<file path="src/rtl/config_chain_pkg.sv">
// Shared definitions for the tile configuration chain loader:
// controller states and word-count helper.
package config_chain_pkg;

  typedef enum logic [1:0] {
    IDLE  = 2'd0,
    FETCH = 2'd1,
    SHIFT = 2'd2,
    DONE  = 2'd3
  } loader_state_e;

  function automatic int words_for_chain(input int chain_length, input int word_width);
    return (chain_length + word_width - 1) / word_width;
  endfunction

endpackage

</file>
<file path="src/rtl/config_chain_loader_if.sv">
// Host-side stream of the configuration loader: bitstream words in,
// displaced chain contents back out as readback words.
interface config_chain_loader_if #(
  parameter int WORD_WIDTH = 8
) ();

  logic [WORD_WIDTH-1:0] word_data;
  logic                  word_valid;
  logic                  word_ready;
  logic [WORD_WIDTH-1:0] readback_data;
  logic                  readback_valid;

  modport master (
    output word_data,
    output word_valid,
    input  word_ready,
    input  readback_data,
    input  readback_valid
  );

  modport slave (
    input  word_data,
    input  word_valid,
    output word_ready,
    output readback_data,
    output readback_valid
  );

endinterface

</file>
<file path="src/rtl/config_readback_deserializer.sv">
// Collects the bits falling out of the end of the chain into readback words,
// LSB first, strobing each full word and the zero-padded final partial word.
module config_readback_deserializer #(
  parameter int WORD_WIDTH = 8
) (
  input  logic                  clock,
  input  logic                  config_nreset,
  input  logic                  clear,
  input  logic                  sample_enable,
  input  logic                  sample_bit,
  input  logic                  last_bit,
  output logic [WORD_WIDTH-1:0] readback_data,
  output logic                  readback_valid
);

  localparam int CNT_W = $clog2(WORD_WIDTH + 1);

  logic [WORD_WIDTH-1:0] sample_reg;
  logic [CNT_W-1:0]      sample_cnt;
  logic [WORD_WIDTH-1:0] merged;
  logic                  word_full;

  always_comb begin
    merged    = sample_reg | (WORD_WIDTH'(sample_bit) << sample_cnt);
    word_full = (sample_cnt == CNT_W'(WORD_WIDTH - 1));
  end

  // The assembly register is cleared after every strobe so a short final word
  // comes out with zeros in its unused high bits.
  always_ff @(posedge clock or negedge config_nreset) begin
    if (!config_nreset) begin
      sample_reg     <= '0;
      sample_cnt     <= '0;
      readback_data  <= '0;
      readback_valid <= 1'b0;
    end else begin
      readback_valid <= 1'b0;
      if (clear) begin
        sample_reg <= '0;
        sample_cnt <= '0;
      end else if (sample_enable) begin
        if (word_full || last_bit) begin
          readback_data  <= merged;
          readback_valid <= 1'b1;
          sample_reg     <= '0;
          sample_cnt     <= '0;
        end else begin
          sample_reg <= merged;
          sample_cnt <= sample_cnt + 1'b1;
        end
      end
    end
  end

endmodule

</file>
<file path="src/rtl/config_chain_loader.sv">
// Writer side of the tile configuration chain: serializes host words onto the
// chain one bit per cycle while capturing the displaced contents for readback.
module config_chain_loader
  import config_chain_pkg::*;
#(
  parameter int WORD_WIDTH   = 8,
  parameter int CHAIN_LENGTH = 1024
) (
  input  logic                  clock,
  input  logic                  config_nreset,
  input  logic                  start,
  input  logic                  abort,
  config_chain_loader_if.slave  host,
  output logic                  chain_config_in,
  output logic                  chain_config_enable,
  input  logic                  chain_config_out,
  output logic                  busy,
  output logic                  done
);

  localparam int COUNT_WIDTH = $clog2(CHAIN_LENGTH + 1);
  localparam int WORD_COUNT  = words_for_chain(CHAIN_LENGTH, WORD_WIDTH);
  localparam int WORD_CNT_W  = $clog2(WORD_COUNT + 1);
  localparam int REM_W       = $clog2(WORD_WIDTH + 1);
  localparam int LAST_K      = CHAIN_LENGTH - (WORD_COUNT - 1) * WORD_WIDTH;

  localparam logic [COUNT_WIDTH-1:0] LAST_BIT  = COUNT_WIDTH'(CHAIN_LENGTH - 1);
  localparam logic [WORD_CNT_W-1:0]  LAST_WORD = WORD_CNT_W'(WORD_COUNT - 1);

  localparam logic [1:0] ST_IDLE  = IDLE;
  localparam logic [1:0] ST_FETCH = FETCH;
  localparam logic [1:0] ST_SHIFT = SHIFT;
  localparam logic [1:0] ST_DONE  = DONE;

  logic [1:0]            state;
  logic [COUNT_WIDTH-1:0] bit_cnt;
  logic [WORD_CNT_W-1:0] word_cnt;
  logic [REM_W-1:0]      bits_left;
  logic [WORD_WIDTH-1:0] shift_reg;
  logic                  word_ready_q;
  logic                  final_bit;
  logic                  readback_clear;

  assign host.word_ready = word_ready_q;
  assign final_bit       = (bit_cnt == LAST_BIT);
  assign readback_clear  = abort && busy;

  // Only the last word of the chain is short; every other word shifts all of
  // its bits, so the length is picked from the word index rather than a subtract.
  always_ff @(posedge clock or negedge config_nreset) begin
    if (!config_nreset) begin
      state               <= ST_IDLE;
      bit_cnt             <= '0;
      word_cnt            <= '0;
      bits_left           <= '0;
      shift_reg           <= '0;
      word_ready_q        <= 1'b0;
      chain_config_in     <= 1'b0;
      chain_config_enable <= 1'b0;
      busy                <= 1'b0;
      done                <= 1'b0;
    end else begin
      case (state)
        ST_IDLE: begin
          if (start) begin
            state        <= ST_FETCH;
            busy         <= 1'b1;
            word_ready_q <= 1'b1;
            bit_cnt      <= '0;
            word_cnt     <= '0;
          end
        end
        ST_FETCH: begin
          if (abort) begin
            state        <= ST_IDLE;
            busy         <= 1'b0;
            word_ready_q <= 1'b0;
            bit_cnt      <= '0;
            word_cnt     <= '0;
            bits_left    <= '0;
          end else if (host.word_valid) begin
            state               <= ST_SHIFT;
            word_ready_q        <= 1'b0;
            shift_reg           <= host.word_data >> 1;
            chain_config_in     <= host.word_data[0];
            chain_config_enable <= 1'b1;
            bits_left           <= (word_cnt == LAST_WORD) ? REM_W'(LAST_K) : REM_W'(WORD_WIDTH);
            word_cnt            <= word_cnt + 1'b1;
          end
        end
        ST_SHIFT: begin
          if (abort) begin
            state               <= ST_IDLE;
            busy                <= 1'b0;
            chain_config_in     <= 1'b0;
            chain_config_enable <= 1'b0;
            bit_cnt             <= '0;
            word_cnt            <= '0;
            bits_left           <= '0;
          end else begin
            bit_cnt   <= bit_cnt + 1'b1;
            bits_left <= bits_left - 1'b1;
            shift_reg <= shift_reg >> 1;
            if (bits_left == REM_W'(1)) begin
              chain_config_in     <= 1'b0;
              chain_config_enable <= 1'b0;
              if (final_bit) begin
                state <= ST_DONE;
                done  <= 1'b1;
                busy  <= 1'b0;
              end else begin
                state        <= ST_FETCH;
                word_ready_q <= 1'b1;
              end
            end else begin
              chain_config_in <= shift_reg[0];
            end
          end
        end
        ST_DONE: begin
          state <= ST_IDLE;
          done  <= 1'b0;
        end
        default: state <= ST_IDLE;
      endcase
    end
  end

  config_readback_deserializer #(
    .WORD_WIDTH(WORD_WIDTH)
  ) u_readback (
    .clock         (clock),
    .config_nreset (config_nreset),
    .clear         (readback_clear),
    .sample_enable (chain_config_enable),
    .sample_bit    (chain_config_out),
    .last_bit      (final_bit),
    .readback_data (host.readback_data),
    .readback_valid(host.readback_valid)
  );

endmodule

</file>
<file path="src/flat_wrapper.sv">
// flat-port wrapper written by rule: the top's interface ports become plain ports
module config_chain_loader_flat import config_chain_pkg::*;
#(
  parameter int WORD_WIDTH   = 8,
  parameter int CHAIN_LENGTH = 1024
)
  (clock, config_nreset, start, abort, chain_config_in, chain_config_enable, chain_config_out, busy, done, host_word_data, host_word_valid, host_word_ready, host_readback_data, host_readback_valid);
  config_chain_loader_if #(.WORD_WIDTH(WORD_WIDTH)) host_i ();
  input  logic clock;
  input  logic config_nreset;
  input  logic start;
  input  logic abort;
  output logic chain_config_in;
  output logic chain_config_enable;
  input  logic chain_config_out;
  output logic busy;
  output logic done;
  input wire logic [$bits(host_i.word_data)-1:0] host_word_data;
  input wire logic [$bits(host_i.word_valid)-1:0] host_word_valid;
  output wire logic [$bits(host_i.word_ready)-1:0] host_word_ready;
  output wire logic [$bits(host_i.readback_data)-1:0] host_readback_data;
  output wire logic [$bits(host_i.readback_valid)-1:0] host_readback_valid;
  assign host_i.word_data = host_word_data;
  assign host_i.word_valid = host_word_valid;
  assign host_word_ready = host_i.word_ready;
  assign host_readback_data = host_i.readback_data;
  assign host_readback_valid = host_i.readback_valid;
  config_chain_loader #(.WORD_WIDTH(WORD_WIDTH), .CHAIN_LENGTH(CHAIN_LENGTH)) u_core (.clock(clock), .config_nreset(config_nreset), .start(start), .abort(abort), .host(host_i), .chain_config_in(chain_config_in), .chain_config_enable(chain_config_enable), .chain_config_out(chain_config_out), .busy(busy), .done(done));
endmodule
</file>
<file path="config.mk">
export PLATFORM = asap7
export DESIGN_NAME = config_chain_loader_flat
export DESIGN_NICKNAME = d
export VERILOG_FILES = /design/src/rtl/config_chain_pkg.sv /design/src/rtl/config_chain_loader_if.sv /design/src/rtl/config_readback_deserializer.sv /design/src/rtl/config_chain_loader.sv /design/src/flat_wrapper.sv
export SDC_FILE = /design/constraint.sdc
export NUM_CORES = 1
export LEC_CHECK = 0
export BUFFER_PORTS_ARGS = -buffer_cell BUFx4_ASAP7_75t_R
export CORE_ASPECT_RATIO = 1.4
export CORE_MARGIN = 1
export CORE_UTILIZATION = 40
export CORNER = TC
export CTS_CLUSTER_SIZE = 40
export DETAILED_ROUTE_END_ITERATION = 12
export PLACE_DENSITY = 0.66
export SETUP_SLACK_MARGIN = 5.0
export SYNTH_ARGS = -nofsm -noshare
export SYNTH_HDL_FRONTEND = slang
export SYNTH_SLANG_ARGS = --single-unit
export TNS_END_PERCENT = 30
</file>
<file path="constraint.sdc">
# times in ps, capacitances in fF
create_clock -name clock -period 300 [get_ports clock]
set_input_delay 15 -clock clock [delete_from_list [all_inputs] [get_ports clock]]
set_output_delay 15 -clock clock [all_outputs]
set_load 1 [all_outputs]
</file>
After elaboration in Yosys (flattened, before gate mapping)
Cells that the tools add are included.

word-level totals
  flip-flop bits (word level) = 51
  input bits = 14
  output and inout bits = 14
  word-level logic and storage cells = 107

operators by class
  add/subtract/negate cells = 3
  equal/unequal tests = 17
  shift operators = 1
  mux-type cells = 54
  bitwise gates (word level) = 2
  reductions and logical operators = 17

operators by type and width
  operator               number
  $mux 8                 6
  $mux 11                3
  $pmux 11 s3            1
  $mux 1                 24
  $mux 4                 6
  $pmux 8 s2             1
  $ne 2x2->1 const B     7
  $mux 2                 6
  $reduce_and 3->1       4
  $reduce_and 4->1       3
  $add 11x1->11 const B  1
  $eq 11x10->1 const B   1
  $or 8x8->8             1
  $pmux 2 s4             1
  $pmux 4 s2             1
  $shl 1x4->8            1
  $ne 3x3->1 const B     2
  $pmux 1 s2             3
  $pmux 1 s3             2
  $reduce_and 6->1       1
  $reduce_bool 2->1      3
  $reduce_and 5->1       1
  $add 4x1->4 const B    1
  $eq 2x2->1 const B     2
  other kinds (12)       12

Logic depth before layout (Yosys ltp)
Gate-level depths: netlist of the first run.

  word-level depth = 5
  mapped depth = 7

Modules after synthesis
Synthesis of the first run repeated with hierarchy kept, for this count alone.

second synthesis, totals
  cells, all modules = 296
  area, all modules = 41.524 sq um

modules (own cells, without submodules)
  module                        instances  cells an instance  area an instance (sq um)  sequential area each (sq um)
  config_chain_loader           1          185                24.801                    10.993
  config_readback_deserializer  1          111                16.723                    7.961

Least setup slack after synthesis of the first run
No wires, ideal clock.

  kind = reg-to-reg
  start point = reg u_core.bit_cnt[4]
  end point = reg u_core.u_readback.readback_data[6]
  setup time = 22.1 ps
  arrival = 279.2 ps
  required time = 277.9 ps
  slack = -1.4 ps
  cell stages (with the launch flop) = 7
  cell sequence = DFFASRHQNx1 -> OR5x1 -> OR4x2 -> AO221x1 -> BUFx6f -> AND2x2 -> AOI21x1

between the ends
  word-level cells in the longest chain between the ends = 3

RTL lines
  element                     line                                RTL
  start: declaration          config_chain_loader.sv:36           logic [COUNT_WIDTH-1:0] bit_cnt;
  start signal: assignment    config_chain_loader.sv:101          bit_cnt <= bit_cnt + 1'b1;
  $eq 11x10->1                config_chain_loader.sv:45           assign final_bit = (bit_cnt == LAST_BIT);
  $logic_or 1x1->1            config_readback_deserializer.sv:42  if (word_full || last_bit) begin
  $reduce_and 3->1 (no line)  --
  end signal: assignment      config_readback_deserializer.sv:43  readback_data <= merged;
  end: declaration            config_readback_deserializer.sv:12  output logic [WORD_WIDTH-1:0] readback_data,

Every way passes these cells.
A chain may end at the register's enable or synchronous reset.

Final worst setup path of the first run
  start point = reg u_core.bit_cnt[2]
  end point = reg u_core.u_readback.readback_data[6]

Same word-level chain as after synthesis.

==> metrics.md, run 1 <==
| Metric | Value |
|---|---|
| Outcome | `completed` |
| DR WL M4 | `47 um` |
| IO Port Bufs | `27` |
| PwrDens | `16600 nW/um2` |
| Critical path arrival | `326 ps` |
| Max Cap Viol | `0` |
| CP Launch Type | `register` |
| Site Rows | `42` |
| Drt first pass iters | `3` |
| CP Max Fanout | `9` |
| Reg2Reg Launch Point | `u_core.bit_cnt[2]$_DFFE_PN0P_` |
| Setup crit end | `u_core.u_readback.readback_data[6]$_DFFE_PN0P_` |
| Core footprint | `93.69 um2` |
| Fin crit period | `284.7 ps` |
| Area delta synth->final | `25.31%` |
| RSZ-0062 raised after global routing | `false` |
| Clock root buffer | `BUFx4` |
| DR vias/cell | `6.062` |
| Final hold violations | `0` |
| Detailed-placement wirelength estimate | `517.6 um` |
| Final total power | `807.9 uW` |
| Share of layout cells above drive strength 1 | `0.3081` |
| Seq/Total Area, Yosys | `0.4882` |
| TritonCTS buffer count | `5` |
| Crit. End Element | `register` |
| Syn avg cell area | `0.1443 um2` |
| Setup_tns | `0 ps` |
| Final setup viols | `0` |
| FF+latch count, synth | `50` |
| Max reg flops | `11` |
| Synth top area share | `0.4882` |
| Mapped Cells | `269` |
| Cell Area, Synth | `38.83 um2` |
| Final Wtd Congestion | `0.5576` |
| Yosys warnings | `1` |
| Area contributors post-synth | `DFFASRHQNx1, NAND2x1, OA21x2` |
| Total Routed Length | `686 um` |
| Largest net degree at the start of global routing | `51` |
| Min Hold Slack | `2.235 ps` |
| Leak | `34.19 nW` |
| Yosys cell types | `32` |
| R2R Setup Slk | `15 ps` |
| Vert. Die Dim | `13.66 um` |
| Initial cell density of the core | `0.4144` |
| M2 Wirelength | `252 um` |
| Die area | `141.0 um2` |
| Commonest cells after routing, fill and taps aside | `DFFASRHQNx1, TIEHIx1, INVx1` |
| R2R depth | `6` |
| M3 wire len | `367 um` |
| Die X-Extent | `10.33 um` |
| Insertion delay to the later sink of the worst-skew pair | `58 ps` |
| Critical path origin | `u_core.bit_cnt[2]$_DFFE_PN0P_` |
| Vias | `2752` |
| Crit Path Category | `reg2reg` |
| Uppermost routed layer | `M5` |
| WL per Instance | `1.511 um` |
| Async SR Flop Fraction | `1.000` |
| Worst r2r dst | `u_core.u_readback.readback_data[6]$_DFFE_PN0P_` |
| Layout net count | `383` |
| Clock Pin Slew Worst Setup and Hold Paths | `27 ps` |
| Tightest Hold Check Type | `in2reg` |
| Slew HR | `0.3161` |
| Most used DFF post-synth | `DFFASRHQNx1` |
| Bufs on Longest Clock Path | `2` |
| Largest area contributor in the netlist | `DFFASRHQNx1` |
| Vias in the first global route | `2565` |
| Total GRT Usage | `0.06270` |
| Grt total ovfl | `0` |
| Number of fill cells | `513` |
| Fin util | `0.5193` |
| Maximum vdd ir drop | `5.216 mV` |
| Clk sinks | `50` |
| CTS H-tree lvls | `2` |
| Io pins | `28` |
| Worst Tran Pin Value | `218.8 ps` |
| Max Freq | `3513 MHz` |
| Crit share post-route | `0.9489` |
| CTS tree | `built` |
| First-pass GRT wire length | `1154 um` |
| Clock skew | `3.501 ps` |
| DRC Markers | `0` |
| Post-route ant nets | `0` |
| Required time worst endpoint | `341 ps` |
| N_diodes | `0` |
| Slew Limit Fails | `0` |
| Drt first-iter violations | `51` |
[timing repair]
action / CTS / global route
hold buffers: 7 / 3
endpoints found under the setup margin: 6 / 8
resized for setup: 1 / 0
setup buffers: 0 / 1
endpoints found under the hold margin: 53 / 3
pin swaps: 0 / 1
[routing by layer]
| metal | GRT usage | up-vias |
|---|---|---|
| M7 | 0 | - |
| M6 | 0 | 0 |
| M5 | 0.01992 | 0 |
| M4 | 0.01857 | 23 |
| M3 | 0.1377 | 112 |
| M2 | 0.1279 | 1558 |
| M1 | - | 1059 |
[Yosys cell counts, types with 2 or more instances]
master / count
OR2x2: 6
NOR2x1: 10
AND3x1: 15
OA21x2: 16
AO32x1: 3
AO21x1: 18
AO22x1: 2
OR3x1: 15
NAND2x1: 19
BUFx2: 11
OAI21x1: 8
OR4x1: 9
DFFASRHQNx1: 50
OAI22x1: 9
INVx1: 35
AND4x2: 2
AOI21x1: 10
XOR2x2: 2
AND2x2: 16
[how the worst min path moves through the flow]
stage                                 start                                             end  slack (ps)  depth (start not counted)
after detailed placement      config_nreset  u_core.u_readback.readback_data[3]$_DFFE_PN0P_          44                          1
after global placement        config_nreset      u_core.u_readback.readback_valid$_DFF_PN0_          44                          1
final                     host_word_data[4]                 u_core.shift_reg[3]$_DFFE_PN0P_           2                          3
after global routing      host_word_data[3]                 u_core.shift_reg[2]$_DFFE_PN0P_         0.2                          3
after CTS                 host_word_data[1]                 u_core.shift_reg[0]$_DFFE_PN0P_           1                          3
after floorplan               config_nreset                   u_core.bit_cnt[0]$_DFFE_PN0P_          -6                          0
[stage by stage]
step / setup slack [ps] / cells / instance area (um2)
finish: 15.34 / 454 / 48.65
global route: 7.869 / 454 / 48.65
CTS: 10.42 / 450 / 48.35
detailed placement: 8.621 / 435 / 46.86
global placement: 14.77 / 435 / 46.86
floorplan: -1.367 / 318 / 40.97
[power by group]
| group | internal, mW | switching, mW | total, mW |
|---|---|---|---|
| clock | 0.0586 | 0.0599 | 0.119 |
| combinational | 0.193 | 0.184 | 0.377 |
| sequential | 0.259 | 0.0531 | 0.312 |
| total | 0.511 | 0.297 | 0.808 |
[critical path, cell delays in order, from the launching register on]
cell and delay [ps]:
DFFASRHQNx1 68, OR4x1 54, OR4x2 50, AO221x1 34, BUFx6f 25, AND2x2 23, AOI21x1 12
[final cells by class]
class / count / area, um2 / share of cell area
inverter: 37 / 1.735 / 0.03566
tie: 50 / 2.187 / 0.04495
multi-input combinational: 169 / 17.16 / 0.3527
timing repair buffer: 56 / 5.205 / 0.1070
tap: 84 / 2.449 / 0.05034
sequential: 50 / 18.95 / 0.3896
clock buffer: 8 / 0.9623 / 0.01978
[cell families after synthesis]
kind of cell / Yosys count / synth area share
simple gates: 95 / 0.2208
compound gates: 71 / 0.2084
flops: 50 / 0.4882
buf+inv: 49 / 0.06910
xor+xnor: 3 / 0.01239
other cells: 1 / 0.001127
(Power assumes the default switching activity.)
==> run 2: changes to the inputs <==
- PLACE_DENSITY: 0.66 -> 0.63
- clock period: 300 -> 302 ps (I/O delays scaled with it)
==> metrics.md, run 2 (synthesis gave the netlist of run 1 again) <==
| Metric | Value |
|---|---|
| Outcome | `completed` |
| First-pass GRT wire length | `1177 um (+2.0%)` |
| Final Wtd Congestion | `0.5325 (-4.5%)` |
| Vias | `2727 (-0.91%)` |
| Site Rows | `42 (unchanged)` |
| R2R Setup Slk | `13 ps (-2 ps)` |
| Insertion delay to the later sink of the worst-skew pair | `59 ps (+2 ps)` |
| Crit Path Category | `reg2reg` |
| Layout net count | `386 (+0.78%)` |
| Drt first-iter violations | `22 (-57%)` |
| Slew HR | `0.3221 (+0.005957)` |
| Worst r2r dst | `u_core.u_readback.readback_data[7]$_DFFE_PN0P_` |
| RSZ-0062 raised after global routing | `true` |
| Fin util | `0.5195 (about the same)` |
| Max Cap Viol | `0 (unchanged)` |
| Reg2Reg Launch Point | `u_core.bit_cnt[8]$_DFFE_PN0P_` |
| Post-route ant nets | `0 (unchanged)` |
| Clock root buffer | `BUFx4` |
| Hold path start | `host_word_valid` |
| Post-CTS setup buffers | `0 (unchanged)` |
| Die X-Extent | `10.33 um (unchanged)` |
| Io pins | `28 (unchanged)` |
| Slew Limit Fails | `0 (unchanged)` |
| Final total power | `786.7 uW (-2.6%)` |
| Placed inst area | `46.86 um2 (unchanged)` |
| Crit. End Element | `register` |
| Critical path origin | `u_core.bit_cnt[8]$_DFFE_PN0P_` |
| Worst Tran Pin Value | `216.9 ps (-1.906 ps)` |
| Max reg flops | `11 (unchanged)` |
| Max Freq | `3459 MHz (-1.5%)` |
| Detailed-placement wirelength estimate | `523.9 um (+1.2%)` |
| Hold EP | `u_core.state[0]$_DFFE_PN0P_` |
| Clk sinks | `50 (unchanged)` |
| Initial cell density of the core | `0.4144 (unchanged)` |
| WL per Instance | `1.530 um (+1.2%)` |
| Fin crit period | `289.1 ps (+4.410 ps)` |
| Vert. Die Dim | `13.66 um (unchanged)` |
| CP Max Fanout | `9 (unchanged)` |
| Share of layout cells above drive strength 1 | `0.3164 (+0.008246)` |
| Total GRT Usage | `0.06415 (+0.001448)` |
| IO Port Bufs | `27 (unchanged)` |
| Area delta synth->final | `25.35% (about the same)` |
| DRC Markers | `0 (unchanged)` |
| CTS tree | `built` |
| Maximum vdd ir drop | `5.006 mV (-4.0%)` |
| Bufs on Longest Clock Path | `2 (unchanged)` |
| Tightest Hold Check Type | `in2reg` |
| Clock skew | `3.906 ps (+0.4042 ps)` |
| CP Launch Type | `register` |
| Setup_tns | `0 ps (unchanged)` |
| Commonest cells after routing, fill and taps aside | `DFFASRHQNx1, TIEHIx1, INVx1` |
| TritonCTS buffer count | `5 (unchanged)` |
| Leak | `33.97 nW (-0.64%)` |
| Final instance area | `48.67 um2 (about the same)` |
| Final hold violations | `0 (unchanged)` |
| CTS H-tree lvls | `2 (unchanged)` |
| Crit share post-route | `0.9572 (+0.008319)` |
| DR vias/cell | `5.967 (-1.6%)` |
| Required time worst endpoint | `346 ps (+5 ps)` |
| Slowest stage delay, CP | `64 ps (-5 ps)` |
| Grt total ovfl | `0 (unchanged)` |
| Critical path arrival | `333 ps (+7 ps)` |
| Drt first pass iters | `3 (unchanged)` |
| PwrDens | `16160 nW/um2 (-2.7%)` |
| Final setup viols | `0 (unchanged)` |
| Die area | `141.0 um2 (unchanged)` |
| Hold Path Stages | `4 (+1)` |
| R2R depth | `6 (unchanged)` |
| Largest net degree at the start of global routing | `51 (unchanged)` |
| Slowest CP cell | `DFFASRHQNx1` |
| Total Routed Length | `699 um (+1.9%)` |
| Core footprint | `93.69 um2 (unchanged)` |
| Vias in the first global route | `2632 (+2.6%)` |
| N_diodes | `0 (unchanged)` |
| CP Cell Sequence | `OR5x1 > OR4x2 > AO221x1 > BUFx6f > INVx8 > OA21x2` |
| Clock Pin Slew Worst Setup and Hold Paths | `29 ps (+2 ps)` |
-- run 2: changes by cell type in the layout (fill, tap and decap cells not counted), sizes merged --
cell	before	now
INV	37	40
-- run 2: metrics by stage --
stage	hold WS [ps]	worst slack [ps]	instances
floorplan	-6.063	0.6330	318
global placement	42.95	14.15	435
detailed placement	43.47	12.83	435
CTS	0.06394	8.072	455
global route	3.591	4.177	457
finish	4.445	12.93	457
-- run 2: area by class of cell --
type	count	area [um2]
clock buffers	5	0.5103
clock inverters	3	0.2479
fillers	508	45.02
inverters	37	1.735
multi-input cells	169	17.18
flip-flops and latches	50	18.95
well taps	84	2.449
tie cells	50	2.187
repair buffers	59	5.409
-- run 2: how the worst max path moves through the flow --
stage          slack [ps]                                              to
6_report               13  u_core.u_readback.readback_data[7]$_DFFE_PN0P_
5_1_grt                 4  u_core.u_readback.readback_data[7]$_DFFE_PN0P_
4_1_cts                 8     u_core.u_readback.sample_reg[5]$_DFFE_PN0P_
3_5_place_dp           13     u_core.u_readback.sample_reg[5]$_DFFE_PN0P_
3_3_place_gp           14     u_core.u_readback.sample_reg[3]$_DFFE_PN0P_
2_1_floorplan         0.6  u_core.u_readback.readback_data[6]$_DFFE_PN0P_
-- run 2: where the power goes --
| part | total [mW] | internal [mW] | switching, mW |
|---|---|---|---|
| registers | 0.314 | 0.257 | 0.0566 |
| logic | 0.372 | 0.192 | 0.179 |
| clock network | 0.101 | 0.0348 | 0.0663 |
| total | 0.787 | 0.484 | 0.302 |
-- run 2: what timing repair did --
item	4_1_cts	5_1_grt
resized for setup	0	2
endpoints found under the hold margin	58	2
hold buffers	12	2
endpoints found under the setup margin	0	15
-- run 2: critical path: cells and delay by family, from the launching register on --
family                 cells  cell delay [ps]
flip-flops                 1               64
AO/OA/AOI/OAI              2               55
AND/OR/NAND/NOR            2              113
buffers and inverters      2               38
-- run 2: routing by layer --
layer / share of wire / wire [um] / global-route usage / up-vias
M7: 0 / 0 / 0 / -
M6: 0 / 0 / 0 / 0
M5: 0.024 / 17 / 0.01901 / 0
M4: 0.064 / 45 / 0.01885 / 18
M3: 0.55 / 385 / 0.1506 / 100
M2: 0.36 / 250 / 0.1205 / 1544
M1: - / - / - / 1065
==> run 3: changes to the inputs <==
- ABC_AREA: default -> 1
- HOLD_SLACK_MARGIN: default -> 10.0
==> metrics.md, run 3 <==
| Metric | Value |
|---|---|
| Final instance area | `52.04 um2 (+6.9%)` |
| Grt total ovfl | `0 (unchanged)` |
| PwrDens | `17830 nW/um2 (+10%)` |
| Most used DFF post-synth | `DFFASRHQNx1` |
| Vias | `2778 (+1.9%)` |
| DRC Markers | `0 (unchanged)` |
| Max reg flops | `11 (unchanged)` |
| Outcome | `completed` |
| Yosys cell types | `29 (-9.4%)` |
| CP delay by family, top | `simple AND/OR/NAND/NOR gates` |
| Seq/Total Area, Yosys | `0.4435 (-0.04464)` |
| Drt first pass iters | `4 (+1)` |
| Yosys warnings | `1 (unchanged)` |
| WL per Instance | `1.462 um (-4.4%)` |
| Mapped Cells | `301 (+12%)` |
| Share of layout cells above drive strength 1 | `0.2657 (-0.05069)` |
| Required time worst endpoint | `344 ps (-2 ps)` |
| Maximum vdd ir drop | `4.159 mV (-17%)` |
| Max Freq | `3620 MHz (+4.6%)` |
| Worst Tran Pin Value | `221.1 ps (+4.116 ps)` |
| Final hold violations | `0 (unchanged)` |
| First-pass GRT wire length | `1227 um (+4.2%)` |
| FF+latch count, synth | `50 (unchanged)` |
| Final Wtd Congestion | `0.5189 (-2.6%)` |
| Commonest cells after routing, fill and taps aside | `DFFASRHQNx1, TIEHIx1, INVx1` |
| Max Cap Viol | `0 (unchanged)` |
| Largest net degree at the start of global routing | `51 (unchanged)` |
| Insertion delay to the later sink of the worst-skew pair | `59 ps (about the same)` |
| N_diodes | `0 (unchanged)` |
| Area delta synth->final | `21.77%` |
| Bufs on Longest Clock Path | `2 (unchanged)` |
| Fin util | `0.5038 (-0.01564)` |
| Crit path buffers/inverters | `0 (-2)` |
| Slew HR | `0.3092 (-0.01286)` |
| Slew Limit Fails | `0 (unchanged)` |
| Most frequent cell after synthesis | `DFFASRHQNx1` |
| Layout net count | `413 (+7.0%)` |
| Most used cell along the critical path | `NOR2x1` |
| Synth top cells by count | `DFFASRHQNx1, INVx1, NOR2x1` |
| CP Launch Type | `register` |
| Site Rows | `44 (+4.8%)` |
| CTS H-tree lvls | `2 (unchanged)` |
| Setup_tns | `0 ps (unchanged)` |
| Vias in the first global route | `2666 (+1.3%)` |
| Post-route ant nets | `0 (unchanged)` |
| Fin crit period | `276.3 ps (-12.81 ps)` |
| Clock root buffer | `BUFx4` |
| Slowest CP cell | `DFFASRHQNx1` |
| Placed inst area | `49.88 um2 (+6.4%)` |
| Synth top area share | `0.4435 (-0.04464)` |
| Final setup viols | `0 (unchanged)` |
| Slowest stage delay, CP | `99 ps (+36 ps)` |
| Min Hold Slack | `11.93 ps (+7.481 ps)` |
| Async SR Flop Fraction | `1.000 (unchanged)` |
| Core footprint | `103.3 um2 (+10%)` |
| Syn avg cell area | `0.1420 um2 (-1.6%)` |
| Detailed-placement wirelength estimate | `544.7 um (+4.0%)` |
| CP Cell Sequence | `AND3x1 > NOR2x1 > NAND3x1 > NAND2x1 > NOR2x1` |
| IO Port Bufs | `27 (unchanged)` |
| Post-layout worst setup margin | `25.74 ps (+12.81 ps)` |
| CP Max Fanout | `11 (+2)` |
| Vert. Die Dim | `14.23 um (+4.2%)` |
| Clk sinks | `50 (unchanged)` |
| Io pins | `28 (unchanged)` |
| Die X-Extent | `10.74 um (+4.0%)` |
| Largest area contributor in the netlist | `DFFASRHQNx1` |
| Clock Pin Slew Worst Setup and Hold Paths | `27 ps (about the same)` |
| Post-CTS setup buffers | `0 (unchanged)` |
| CTS tree | `built` |
| Area contributors post-synth | `DFFASRHQNx1, NOR2x1, OAI21x1` |
| Clock skew | `4.753 ps (+0.8475 ps)` |
| RSZ-0062 raised after global routing | `false` |
| Total Routed Length | `712 um (+1.9%)` |
| R2R Setup Slk | `26 ps (+13 ps)` |
| Critical path arrival | `318 ps (-15 ps)` |
| Initial cell density of the core | `0.4137 (-0.0006671)` |
| Crit Path Category | `reg2reg` |
| Cell Area, Synth | `42.73 um2 (+10%)` |
| Leak | `35.22 nW (+3.7%)` |
| Drt first-iter violations | `47 (+110%)` |
| Crit share post-route | `0.9148 (-0.04243)` |
| TritonCTS buffer count | `5 (unchanged)` |
| DR vias/cell | `5.704 (-4.4%)` |
| Tightest Hold Check Type | `in2reg` |
| Total GRT Usage | `0.06317 (-0.0009759)` |
| Crit. End Element | `register` |
| DP Worst Slack | `26.81 ps (+13.98 ps)` |
| Die area | `152.7 um2 (+8.3%)` |
[run 3: cell types whose count changed in the layout (fill, tap and decap cells not counted), sizes merged, moves of 4 or more]
cell	change
NOR2	+33
OAI21	+19
OR3	-13
AOI21	+12
NAND2	+10
OR4	-10
OA21	-9
AND3	-8
AO21	+8
BUF	-7
AND2	-6
INV	+6
NAND3	+4
[run 3: path summary, 6_finish.rpt]
path,to,from,depth (start not counted)
max,u_core.bit_cnt[6]$_DFFE_PN0P_,u_core.state[0]$_DFFE_PN0P_,5
min,u_core.chain_config_enable$_DFFE_PN0P_,host_word_valid,4
max reg2reg,u_core.bit_cnt[6]$_DFFE_PN0P_,u_core.state[0]$_DFFE_PN0P_,5
min reg2reg,u_core.bit_cnt[10]$_DFFE_PN0P_,u_core.bit_cnt[10]$_DFFE_PN0P_,1
max in group asynchronous,u_core.u_readback.sample_cnt[1]$_DFFE_PN0P_,config_nreset,3
min in group asynchronous,u_core.bit_cnt[5]$_DFFE_PN0P_,config_nreset,3
[run 3: per-layer routing]
| metal | routed length [um] | track usage |
|---|---|---|
| M7 | 0 | 0 |
| M2 | 259 | 0.1253 |
| M3 | 392 | 0.1423 |
| M4 | 44 | 0.01817 |
| M5 | 16 | 0.01931 |
| M6 | 0 | 0 |
[run 3: cells by family (layout without fill, tap and decap cells)]
| logic type | Yosys count | count (layout) | synth area share |
|---|---|---|---|
| buf+inv | 54 | 103 | 0.07233 |
| xor+xnor | 5 | 5 | 0.01876 |
| flops | 50 | 50 | 0.4435 |
| simple gates | 99 | 99 | 0.2262 |
| other cells | 1 | 50 | 0.001024 |
| compound gates | 92 | 92 | 0.2381 |
[run 3: per-stage QoR]
step | instances | total power [mW]
2_1_floorplan | 350 | 0.7313
3_3_place_gp | 463 | 0.8092
3_5_place_dp | 463 | 0.8121
4_1_cts | 487 | 0.9369
5_1_grt | 487 | 0.9718
6_report | 487 | 0.9279
[run 3: worst reg2reg max path, stage delays in order (launching register included)]
cell and delay, ps:
DFFASRHQNx1 99, AND3x1 43, NOR2x1 50, NAND3x1 42, NAND2x1 15, NOR2x1 10
[run 3: timing repair]
| action | 4_1_cts | 5_1_grt |
|---|---|---|
| resized for setup | 0 | 0 |
| hold endpoints to repair | 61 | 0 |
| hold buffers | 17 | 0 |
[run 3: area by class of cell]
type	count	area [um2]
well taps	88	2.566
clock buffers	7	0.9185
inverters	46	2.245
tie cells	50	2.187
fillers	552	51.25
flip-flops and latches	50	18.95
repair buffers	50	4.520
multi-input cells	196	20.65
[run 3: where the power goes]
| part | internal, mW | switching [mW] | total [mW] |
|---|---|---|---|
| Combinational | 0.209 | 0.278 | 0.487 |
| Sequential | 0.255 | 0.0672 | 0.323 |
| Clock | 0.0579 | 0.0607 | 0.119 |
| Total | 0.522 | 0.406 | 0.928 |
